$ cat src/rtl/regfile_sb_if.sv
// Decode-stage register file bus: read ports, write-back, issue claim and clear control.
interface regfile_sb_if #(
  parameter int DATA_W = 32,
  parameter int ADDR_W = 4
);
  logic [ADDR_W-1:0] rs;
  logic [ADDR_W-1:0] rt;
  logic [DATA_W-1:0] outputA;
  logic [DATA_W-1:0] outputB;
  logic              wr;
  logic [ADDR_W-1:0] wr_addr;
  logic [DATA_W-1:0] write_back_reg;
  logic              issue_en;
  logic [ADDR_W-1:0] issue_addr;
  logic              busy_a;
  logic              busy_b;
  logic              stall;
  logic              clr_req;
  logic              clr_busy;

  modport master (
    output rs, rt, wr, wr_addr, write_back_reg, issue_en, issue_addr, clr_req,
    input  outputA, outputB, busy_a, busy_b, stall, clr_busy
  );

  modport slave (
    input  rs, rt, wr, wr_addr, write_back_reg, issue_en, issue_addr, clr_req,
    output outputA, outputB, busy_a, busy_b, stall, clr_busy
  );
endinterface

$ cat src/rtl/regfile_sb.sv
// Parametrised register file with pending-write scoreboard and sequential clear sweep.
// Optional write-through forwarding enabled by defining REGFILE_BYPASS_EN.
module regfile_sb #(
  parameter int DATA_W   = 32,
  parameter int ADDR_W   = 4,
  parameter int ZERO_REG = 0
) (
  input  logic          clock,
  input  logic          rst,
  regfile_sb_if.slave   bus
);
  localparam int DEPTH = 2 ** ADDR_W;

  typedef enum logic {IDLE, SWEEP} state_t;

  state_t              state_q, state_d;
  logic [ADDR_W-1:0]   cnt_q, cnt_d;
  logic [DATA_W-1:0]   mem_q [DEPTH];
  logic [DATA_W-1:0]   mem_d [DEPTH];
  logic [DEPTH-1:0]    pend_q, pend_d;

  logic idle;
  logic wr_ok;
  logic issue_ok;
  logic fwd_a;
  logic fwd_b;

  assign idle     = (state_q == IDLE);
  assign wr_ok    = (ZERO_REG == 0) || (bus.wr_addr != '0);
  assign issue_ok = (ZERO_REG == 0) || (bus.issue_addr != '0);

  always_comb begin
    state_d = state_q;
    cnt_d   = cnt_q;
    mem_d   = mem_q;
    pend_d  = pend_q;
    if (state_q == SWEEP) begin
      mem_d[cnt_q]  = '0;
      pend_d[cnt_q] = 1'b0;
      cnt_d         = cnt_q + 1'b1;
      if (cnt_q == ADDR_W'(DEPTH - 1)) begin
        state_d = IDLE;
      end
    end else begin
      if (bus.wr && wr_ok) begin
        mem_d[bus.wr_addr] = bus.write_back_reg;
      end
      if (bus.wr) begin
        pend_d[bus.wr_addr] = 1'b0;
      end
      // Set after clear: a same-cycle re-issue belongs to the newer producer.
      if (bus.issue_en && issue_ok) begin
        pend_d[bus.issue_addr] = 1'b1;
      end
      if (bus.clr_req) begin
        state_d = SWEEP;
        cnt_d   = '0;
      end
    end
  end

  always_ff @(posedge clock) begin
    if (rst) begin
      state_q <= IDLE;
      cnt_q   <= '0;
      pend_q  <= '0;
      for (int unsigned i = 0; i < DEPTH; i++) begin
        mem_q[i] <= '0;
      end
    end else begin
      state_q <= state_d;
      cnt_q   <= cnt_d;
      pend_q  <= pend_d;
      mem_q   <= mem_d;
    end
  end

`ifdef REGFILE_BYPASS_EN
  assign fwd_a = idle && bus.wr && (bus.wr_addr == bus.rs);
  assign fwd_b = idle && bus.wr && (bus.wr_addr == bus.rt);
`else
  assign fwd_a = 1'b0;
  assign fwd_b = 1'b0;
`endif

  always_comb begin
    if ((ZERO_REG != 0) && (bus.rs == '0)) begin
      bus.outputA = '0;
    end else if (fwd_a) begin
      bus.outputA = bus.write_back_reg;
    end else begin
      bus.outputA = mem_q[bus.rs];
    end
    if ((ZERO_REG != 0) && (bus.rt == '0)) begin
      bus.outputB = '0;
    end else if (fwd_b) begin
      bus.outputB = bus.write_back_reg;
    end else begin
      bus.outputB = mem_q[bus.rt];
    end
    bus.busy_a   = pend_q[bus.rs] && !fwd_a;
    bus.busy_b   = pend_q[bus.rt] && !fwd_b;
    bus.clr_busy = !idle;
    bus.stall    = bus.busy_a || bus.busy_b || !idle;
  end
endmodule

$ cat src/flat_wrapper.sv
// flat-port wrapper written by rule: the top's interface ports become plain ports
module regfile_sb_flat 
#(
  parameter int DATA_W   = 32,
  parameter int ADDR_W   = 4,
  parameter int ZERO_REG = 0
)
  (clock, rst, bus_rs, bus_rt, bus_wr, bus_wr_addr, bus_write_back_reg, bus_issue_en, bus_issue_addr, bus_clr_req, bus_outputA, bus_outputB, bus_busy_a, bus_busy_b, bus_stall, bus_clr_busy);
  regfile_sb_if #(.DATA_W(DATA_W), .ADDR_W(ADDR_W)) bus_i ();
  input  logic clock;
  input  logic rst;
  input wire logic [$bits(bus_i.rs)-1:0] bus_rs;
  input wire logic [$bits(bus_i.rt)-1:0] bus_rt;
  input wire logic [$bits(bus_i.wr)-1:0] bus_wr;
  input wire logic [$bits(bus_i.wr_addr)-1:0] bus_wr_addr;
  input wire logic [$bits(bus_i.write_back_reg)-1:0] bus_write_back_reg;
  input wire logic [$bits(bus_i.issue_en)-1:0] bus_issue_en;
  input wire logic [$bits(bus_i.issue_addr)-1:0] bus_issue_addr;
  input wire logic [$bits(bus_i.clr_req)-1:0] bus_clr_req;
  output wire logic [$bits(bus_i.outputA)-1:0] bus_outputA;
  output wire logic [$bits(bus_i.outputB)-1:0] bus_outputB;
  output wire logic [$bits(bus_i.busy_a)-1:0] bus_busy_a;
  output wire logic [$bits(bus_i.busy_b)-1:0] bus_busy_b;
  output wire logic [$bits(bus_i.stall)-1:0] bus_stall;
  output wire logic [$bits(bus_i.clr_busy)-1:0] bus_clr_busy;
  assign bus_i.rs = bus_rs;
  assign bus_i.rt = bus_rt;
  assign bus_i.wr = bus_wr;
  assign bus_i.wr_addr = bus_wr_addr;
  assign bus_i.write_back_reg = bus_write_back_reg;
  assign bus_i.issue_en = bus_issue_en;
  assign bus_i.issue_addr = bus_issue_addr;
  assign bus_i.clr_req = bus_clr_req;
  assign bus_outputA = bus_i.outputA;
  assign bus_outputB = bus_i.outputB;
  assign bus_busy_a = bus_i.busy_a;
  assign bus_busy_b = bus_i.busy_b;
  assign bus_stall = bus_i.stall;
  assign bus_clr_busy = bus_i.clr_busy;
  regfile_sb #(.DATA_W(DATA_W), .ADDR_W(ADDR_W), .ZERO_REG(ZERO_REG)) u_core (.clock(clock), .rst(rst), .bus(bus_i));
endmodule
$ cat config.mk
export PLATFORM = ihp-sg13g2
export DESIGN_NAME = regfile_sb_flat
export DESIGN_NICKNAME = d
export VERILOG_FILES = /design/src/rtl/regfile_sb_if.sv /design/src/rtl/regfile_sb.sv /design/src/flat_wrapper.sv
export SDC_FILE = /design/constraint.sdc
export NUM_CORES = 1
export LEC_CHECK = 0
export ABC_AREA = 0
export ABC_CLOCK_PERIOD_IN_PS = 5640
export BUFFER_PORTS_ARGS = -buffer_cell sg13g2_buf_2
export CAP_MARGIN = 5
export CORE_ASPECT_RATIO = 0.8
export CORE_MARGIN = 20
export CORE_UTILIZATION = 55
export CTS_CLUSTER_DIAMETER = 30
export DETAILED_ROUTE_END_ITERATION = 16
export MAX_ROUTING_LAYER = Metal4
export PLACE_DENSITY = 0.74
export SYNTH_ARGS = -nofsm -noshare
export SYNTH_HDL_FRONTEND = slang
export SYNTH_SLANG_ARGS = --single-unit
$ cat constraint.sdc
create_clock -name clock -period 5.64 [get_ports clock]
set_input_delay 1.692 -clock clock [delete_from_list [all_inputs] [get_ports clock]]
set_output_delay 1.692 -clock clock [all_outputs]
set_load 0.005 [all_outputs]
$ cat ihp-sg13g2_excerpts/config.mk
# Excerpt of ihp-sg13g2/config.mk
# A value set with ?= is a default, which the design's own settings replace.
export DONT_USE_CELLS += \
sg13g2_lgcp_1 \
sg13g2_sighold \
sg13g2_slgcp_1 \
sg13g2_dfrbp_2
export CORE_MARGIN ?= 17.5
export PLACE_DENSITY ?= 0.65
export MIN_ROUTING_LAYER    ?= Metal2
export MAX_ROUTING_LAYER    ?= Metal5
$ cat ihp-sg13g2_excerpts/tech.lef
# Excerpt of ihp-sg13g2/lef/sg13g2_tech.lef
LAYER Metal2
  TYPE ROUTING ;
  DIRECTION VERTICAL ;
  PITCH 0.48 ;
  WIDTH 0.20 ;
END Metal2
LAYER Metal3
  TYPE ROUTING ;
  DIRECTION HORIZONTAL ;
  PITCH 0.42 ;
  WIDTH 0.20 ;
END Metal3
LAYER Metal4
  TYPE ROUTING ;
  DIRECTION VERTICAL ;
  PITCH 0.48 ;
  WIDTH 0.20 ;
END Metal4
LAYER Metal5
  TYPE ROUTING ;
  DIRECTION HORIZONTAL ;
  PITCH 0.42 ;
  WIDTH 0.20 ;
END Metal5
# Excerpt of ihp-sg13g2/lef/sg13g2_stdcell.lef
SITE CoreSite
  CLASS CORE ;
  SIZE 0.48 BY 3.78 ;
END CoreSite
$ cat ihp-sg13g2_excerpts/setRC.tcl
# Excerpt of ihp-sg13g2/setRC.tcl
# Resistance in kohm and capacitance in pF, per um of wire. Final timing uses extracted values instead.
set_layer_rc -layer Metal2 -resistance 2.53519E-03 -capacitance 1.69121E-04
set_layer_rc -layer Metal3 -resistance 1.54329E-03 -capacitance 1.82832E-04
set_layer_rc -layer Metal4 -resistance 6.31424E-04 -capacitance 1.66454E-04
set_layer_rc -layer Metal5 -resistance 6.84051E-04 -capacitance 8.57431E-05
set_wire_rc -signal -resistance 2.07259E-03 -capacitance 1.73072E-04
set_wire_rc -clock -resistance 2.48603E-03 -capacitance 1.44812E-04
$ cat ihp-sg13g2_excerpts/cells.lib
/* Parts of the Liberty data used for synthesis and timing (excerpt, values as in the source). It
   holds, for a selection of cell families, the type with the most instances after synthesis. Some
   cells of the worst setup path after layout are included. Some of that path's arcs have their
   delay table, with only the index points near the path's slews and loads. Of an arc's conditions,
   only those that set its delay on the path are kept. Further tables are examples, with their first
   few index points only. Everything else is left out. */
/* ihp-sg13g2/lib/sg13g2_stdcell_typ_1p20V_25C.lib */
library (sg13g2_stdcell_typ_1p20V_25C) {
  delay_model : table_lookup;
  capacitive_load_unit (1,pf);
  leakage_power_unit : "1pW";
  time_unit : "1ns";
  voltage_unit : "1V";
  input_threshold_pct_fall : 50;
  input_threshold_pct_rise : 50;
  nom_temperature : 25;
  nom_voltage : 1.2;
  output_threshold_pct_fall : 50;
  output_threshold_pct_rise : 50;
  slew_lower_threshold_pct_fall : 20;
  slew_lower_threshold_pct_rise : 20;
  slew_upper_threshold_pct_fall : 80;
  slew_upper_threshold_pct_rise : 80;
  operating_conditions (sg13g2_stdcell_typ_1p20V_25C) {
    process : 1;
    temperature : 25;
    voltage : 1.2;
  }
  lu_table_template (TIMING_DELAY_7x7ds1) {
    variable_1 : input_net_transition;
    variable_2 : total_output_net_capacitance;
  }
  power_lut_template (passive_POWER_7x1ds1) {
    variable_1 : input_transition_time;
  }
  cell (sg13g2_a21oi_1) {
    area : 9.072;
    cell_leakage_power : 114.477;
    pin (Y) {
      direction : "output";
      function : "!((A1*A2)+B1)";
    }
    pin (A1) {
      direction : "input";
      capacitance : 0.00301392;
    }
    pin (A2) {
      direction : "input";
      capacitance : 0.00304949;
    }
    pin (B1) {
      direction : "input";
      capacitance : 0.00287829;
    }
  }
  cell (sg13g2_buf_1) {
    area : 7.2576;
    pin (X) {
      direction : "output";
      function : "A";
      timing () {
        related_pin : "A";
        timing_sense : positive_unate;
        timing_type : combinational;
        cell_rise (TIMING_DELAY_7x7ds1) {
          index_1 ("0.0966, 0.174, 0.3294");
          index_2 ("0.108, 0.18");
          values ( \
            "0.385024, 0.585176", \
            "0.406452, 0.606907", \
            "0.437829, 0.63809" \
          );
        }
      }
    }
    pin (A) {
      direction : "input";
      capacitance : 0.00226339;
    }
  }
  cell (sg13g2_buf_2) {
    area : 9.072;
    pin (X) {
      direction : "output";
      function : "A";
      timing () {
        related_pin : "A";
        timing_sense : positive_unate;
        timing_type : combinational;
        cell_rise (TIMING_DELAY_7x7ds1) {
          index_1 ("0.0186, 0.0966, 0.174");
          index_2 ("0.0468, 0.078, 0.1296, 0.216");
          values ( \
            "0.126202, 0.169967, 0.241918, 0.362315", \
            "0.164723, 0.20844, 0.280341, 0.400506", \
            "0.190429, 0.234213, 0.306203, 0.42641" \
          );
        }
        cell_fall (TIMING_DELAY_7x7ds1) {
          index_1 ("0.0186, 0.0966");
          index_2 ("0.001, 0.0468");
          values ( \
            "0.0610477, 0.122568", \
            "0.0973287, 0.160149" \
          );
        }
      }
    }
    pin (A) {
      direction : "input";
      capacitance : 0.00261926;
    }
  }
  cell (sg13g2_buf_4) {
    area : 14.5152;
    cell_leakage_power : 337.354;
    pin (X) {
      direction : "output";
      function : "A";
    }
    pin (A) {
      direction : "input";
      capacitance : 0.00370215;
    }
  }
  cell (sg13g2_dfrbpq_1) {
    area : 48.9888;
    cell_leakage_power : 510.516;
    pin (Q) {
      direction : "output";
      function : "IQ";
    }
    pin (CLK) {
      direction : "input";
      capacitance : 0.00276968;
      internal_power () {
        rise_power (passive_POWER_7x1ds1) {
          index_1 ("0.0186, 0.0966");
          values ( \
            "0.0110468, 0.0106605" \
          );
        }
      }
    }
    pin (D) {
      direction : "input";
      capacitance : 0.00141962;
    }
    pin (RESET_B) {
      direction : "input";
      capacitance : 0.00508666;
    }
    ff (IQ,IQN) {
      clear : "RESET_B'";
      clocked_on : "CLK";
      next_state : "D";
    }
  }
  cell (sg13g2_mux4_1) {
    area : 38.1024;
    cell_leakage_power : 464.975;
    pin (X) {
      direction : "output";
      function : "(A0*(!S0*!S1))+(A1*(S0*!S1))+(A2*(!S0*S1))+(A3*(S0*S1))";
      timing () {
        related_pin : "A1";
        timing_sense : positive_unate;
        timing_type : combinational;
        cell_fall (TIMING_DELAY_7x7ds1) {
          index_1 ("0.0186, 0.0966");
          index_2 ("0.001, 0.0234, 0.039");
          values ( \
            "0.161784, 0.241322, 0.280499", \
            "0.192336, 0.271941, 0.311543" \
          );
        }
      }
      timing () {
        related_pin : "S0";
        timing_sense : negative_unate;
        timing_type : combinational;
        when : "(A2 * !A3 * S1)";
        cell_fall (TIMING_DELAY_7x7ds1) {
          index_1 ("0.3294, 0.6408, 1.263");
          index_2 ("0.001, 0.0234, 0.039");
          values ( \
            "0.296848, 0.377372, 0.417106", \
            "0.352369, 0.433161, 0.472763", \
            "0.432988, 0.514317, 0.554269" \
          );
        }
      }
    }
    pin (A0) {
      direction : "input";
      capacitance : 0.0027824;
    }
    pin (A1) {
      direction : "input";
      capacitance : 0.00275974;
    }
    pin (A2) {
      direction : "input";
      capacitance : 0.00278105;
    }
    pin (A3) {
      direction : "input";
      capacitance : 0.00284281;
    }
    pin (S0) {
      direction : "input";
      capacitance : 0.00824878;
    }
    pin (S1) {
      direction : "input";
      capacitance : 0.00501805;
    }
  }
  cell (sg13g2_nand3_1) {
    area : 9.072;
    cell_leakage_power : 87.1848;
    pin (Y) {
      direction : "output";
      function : "!(A*B*C)";
    }
    pin (A) {
      direction : "input";
      capacitance : 0.00287977;
    }
    pin (B) {
      direction : "input";
      capacitance : 0.00300949;
    }
    pin (C) {
      direction : "input";
      capacitance : 0.00297917;
    }
  }
}
* The excerpt's cells in the synthesized netlist
** Cells by type
- nand3_1 :: number 547, area of all instances 4962.4 um^2
- dfrbpq_1 :: number 533, area of all instances 26111.0 um^2
- a21oi_1 :: number 515, area of all instances 4672.1 um^2
- mux4_1 :: number 329, area of all instances 12535.7 um^2
- buf_4 :: number 125, area of all instances 1814.4 um^2
- buf_2 :: number 111, area of all instances 1007.0 um^2
- buf_1 :: number 79, area of all instances 573.4 um^2
- other types (26) :: number 776, area of all instances 7453.6 um^2
- total :: number 3015, area of all instances 59129.5 um^2

* Slew, load and delay along the final worst setup path
With extracted wires. A load is pins plus wire; the timer also models wire resistance, so a delay can differ from the table's value at that load.
** Start of the path
- Kind :: input to output
- Input arrival :: 1.6920 ns
** Arcs
- buf_2 :: arc A to X, edges rise to rise, wire delay to the input 0.0002 ns, input transition 0.0004 ns, fanout 6, load 0.0823 pF, cell delay 0.1654 ns
- buf_2 :: arc A to X, edges rise to rise, wire delay to the input 0.0014 ns, input transition 0.1732 ns, fanout 8, load 0.0797 pF, cell delay 0.2335 ns
- buf_1 :: arc A to X, edges rise to rise, wire delay to the input 0.0048 ns, input transition 0.1690 ns, fanout 8, load 0.1152 pF, cell delay 0.4234 ns
- mux4_1 :: arc S0 to X, edges rise to fall, wire delay to the input 0.0040 ns, input transition 0.4703 ns, fanout 1, load 0.0128 pF, cell delay 0.3642 ns
- mux4_1 :: arc A1 to X, edges fall to fall, wire delay to the input 0.0004 ns, input transition 0.0762 ns, fanout 1, load 0.0066 pF, cell delay 0.2041 ns
- buf_2 :: arc A to X, edges fall to fall, wire delay to the input 0.0001 ns, input transition 0.0522 ns, fanout 1, load 0.0110 pF, cell delay 0.0901 ns
** At the end point
- Arrival time :: 3.1840 ns
- Data required time :: 3.9480 ns
- Slack :: 0.7640 ns

==> metrics.csv <==
stage,metric,value,unit
min_path,Worst Hold Depth,2,
die,cell row count,76,
worst_setup_path,worst reg2reg path depth,9,
sta,WHS,0.315,ns
min_path,Worst Hold Path EP,u_core.mem_q[481],
route,drt first pass iters,7,
cts,Worst-Skew Late Latency,0.41,ns
synthesis,#FFs+latches synth,533,
cts,"Reg clk slew, reported paths",0.02,ns
sta,setup TNS,0,ns
worst_setup_path,worst r2r dst,u_core.mem_q[394],
sta,Clock Skews,0.00687,ns
synthesis,Post-Syn Area,0.0591,mm2
worst_setup_path,worst reg2reg setup slack,3.26,ns
sta,min cycle time layout,4.88,ns
synthesis,Mapped Cells,3015,
power_and_ir_drop,Lkg Pwr,2620,nW
route,Vias/cell,7.02,
sta,fin crit share,86.5,%
power_and_ir_drop,worst vdd ir,10.1,mV
cts,TritonCTS clock tree,built,
synthesis,Yosys warning count,1,
synthesis,register area share after synthesis,44.2,%
route,Post-route DRC,0,
final_layout,final-stage net count,3979,
die,Starting Density,56.2,%
synthesis,Yosys cell types,33,
min_path,min-delay src,u_core.mem_q[481],
global_route,pin count of the biggest net entering global routing,17,
sta,Setup Viol. Count Final,0,
route,Routed wire per std cell,37.9,um
global_route,grt ovf,0,
placed_design,port bufs,120,
cts,clock sink count,533,
sta,Slew @ Worst Pin,1.04,ns
sta,pins over their fanout limit,1,
sta,Fin. Hold Viols,0,
cts,Root Driver,buf_16,
global_route,initial antenna violation count,0,
sta,fmax,0.205,GHz
worst_setup_path,Setup CP Type,in -> out,
synthesis,Avg Inst Size Synth,19.6,um2
route,via count,28313,
cts,total CTS buffers,193,
worst_setup_path,Crit Path Max Fanout,8,
cts,CTS Buffer Depth,4,
worst_setup_path,r2r startpoint,u_core.state_q,
route,Routed Antenna Nets,0,
job,Max Cap Viol,0,
die,die span in y,333,um
sta,unrepaired setup endpoints after global routing,false,
cts,post-CTS setup buffers,0,
global_route,gr usage total,19.8,%
cts,hold_buf cts,0,
status,failing checks,fanout limit,
die,Tapcell Cnt,0,
final_layout,diode count,0,
placed_design,HPWL Detailed,113,mm
die,die area,0.136,mm2
final_layout,synthesis-to-finish area growth,23.0,%
min_path,Tightest Hold Check Type,reg -> reg,
die,IO Pins,121,
worst_setup_path,Setup crit end kind,output port,
global_route,number of global-route vias before repair,27935,
cts,CTS H-tree lvls,5,
worst_setup_path,WP data required,3.95,ns
route,1st-iter DRT viols,2435,
cts,Resized Gates After CTS,0,
worst_setup_path,crit path DAT,3.18,ns
worst_setup_path,crit start category,input port,
sta,Worst slew margin,58.7,%
global_route,global-route wire length before repair,225,mm
final_layout,ratio of cells with drive above 1 in the final layout,11.9,%
sta,fin. max-slew vios,0,
placed_design,gp weighted congestion,0.661,
status,run status,finished with violations,
die,core area,0.105,mm2
power_and_ir_drop,Pwr Density,186,mW/mm2
route,WL final,153,mm
die,die width,407,um
==> critical path: stages <==
cell and delay [ns]:
buf_2 0.17, buf_2 0.23, buf_1 0.42, mux4_1 0.36, mux4_1 0.20, buf_2 0.09
==> per-stage QoR <==
stage / util (%) / total power [W] / worst slack, ns / cells / area [um2]
finish: 69.2 / 0.0135 / 0.764 / 4036 / 72800
global route: 69.2 / 0.0138 / 0.677 / 4036 / 72800
CTS: 69.2 / 0.0135 / 0.743 / 4036 / 72800
detailed placement: 59.1 / 0.00586 / 0.828 / 3731 / 62200
global placement: 59.1 / 0.00585 / 0.850 / 3731 / 62200
floorplan: - / 0.00575 / 1.47 / 3547 / 63000
==> placed cells by master, fill, tap and decap left out, types with 2 or more instances in the layout <==
cell	synthesis	layout
nand3_1	547	547
dfrbpq_1	533	533
tiehi	1	533
a21oi_1	515	515
nand2_1	491	491
buf_1	79	426
mux4_1	329	329
buf_16	3	210
buf_2	111	143
inv_1	40	75
inv_2	1	34
or2_1	32	32
nor2_2	28	28
buf_8	74	24
a21oi_2	20	20
nor2_1	19	19
nor3_1	12	12
nand4_1	12	12
nand3b_1	7	7
buf_4	125	6
nor2b_1	5	5
o21ai_1	4	4
nor2b_2	4	4
and2_1	4	4
nand2b_1	4	4
inv_4	0	4
mux2_1	3	3
nand2b_2	3	3
nor3_2	3	3
nor4_1	2	2
==> layer usage <==
layer / up-vias / GRT usage, % / wire (um)
Metal5: - / - / 0
Metal2: 13612 / 34.8 / 73200
Metal3: 1561 / 22.9 / 68100
Metal1: 13140 / - / -
Metal4: 0 / 1.03 / 11700
==> power by group <==
part | total (W) | switching, W | internal [W]
combinational | 0.000653 | 0.000330 | 0.000322
clock | 0.00769 | 0.00195 | 0.00574
sequential | 0.00520 | 0.0000226 | 0.00518
total | 0.0135 | 0.00230 | 0.0112
==> Yosys cell counts, drive strengths merged <==
master	number	area share [%]
and4	1	0.025
and2	4	0.061
nand4	12	0.22
or2	32	0.49
nor4	2	0.037
dfrbpq	533	44
nor3	15	0.27
nand3b	7	0.15
and3	1	0.021
tiehi	1	0.012
nand2	492	6.0
nand2b	7	0.14
a21oi	535	8.4
or3	1	0.021
nand3	547	8.4
nor2	47	0.75
mux4	329	21
nor2b	9	0.16
inv	41	0.38
mux2	3	0.092
buf	392	8.9
o21ai	4	0.061
==> cells by family (layout without fill, tap and decap cells) <==
logic type	count (synthesis)	count (layout)	share of synthesized area, %
AO/OA/AOI/OAI	539	539	8.45
buffers and inverters	433	922	9.30
flip-flops	533	533	44.2
multiplexers	332	332	21.3
other	1	533	0.0123
AND/OR/NAND/NOR	1177	1177	16.8
==> final cells by class <==
cell class,instances,area (um2)
fillers,4420,32500
repair buffers,576,4500
clock inverters,72,474
inverters,41,225
multi-input cells,2048,27500
flip-flops and latches,533,26100
clock buffers,233,10100
tie cells,533,3870
==> how the worst max path moves through the flow <==
stage	from	end	slack (ns)	cells after the start
6_report	bus_rs[0]	bus_outputA[22]	0.76	6
5_1_grt	bus_rs[0]	bus_outputA[22]	0.68	6
4_1_cts	bus_rs[0]	bus_outputA[22]	0.74	6
3_5_place_dp	bus_rt[0]	bus_outputB[26]	0.83	6
3_3_place_gp	bus_rt[0]	bus_outputB[31]	0.85	6
2_1_floorplan	bus_rs[0]	bus_outputA[10]	1.47	5
==> state kept, by name, indices dropped and copies added (netlist names) <==
signal	count
u_core.cnt_q	4
u_core.state_q	1
u_core.pend_q	16
u_core.mem_q	512
(Power assumes the default switching activity.)
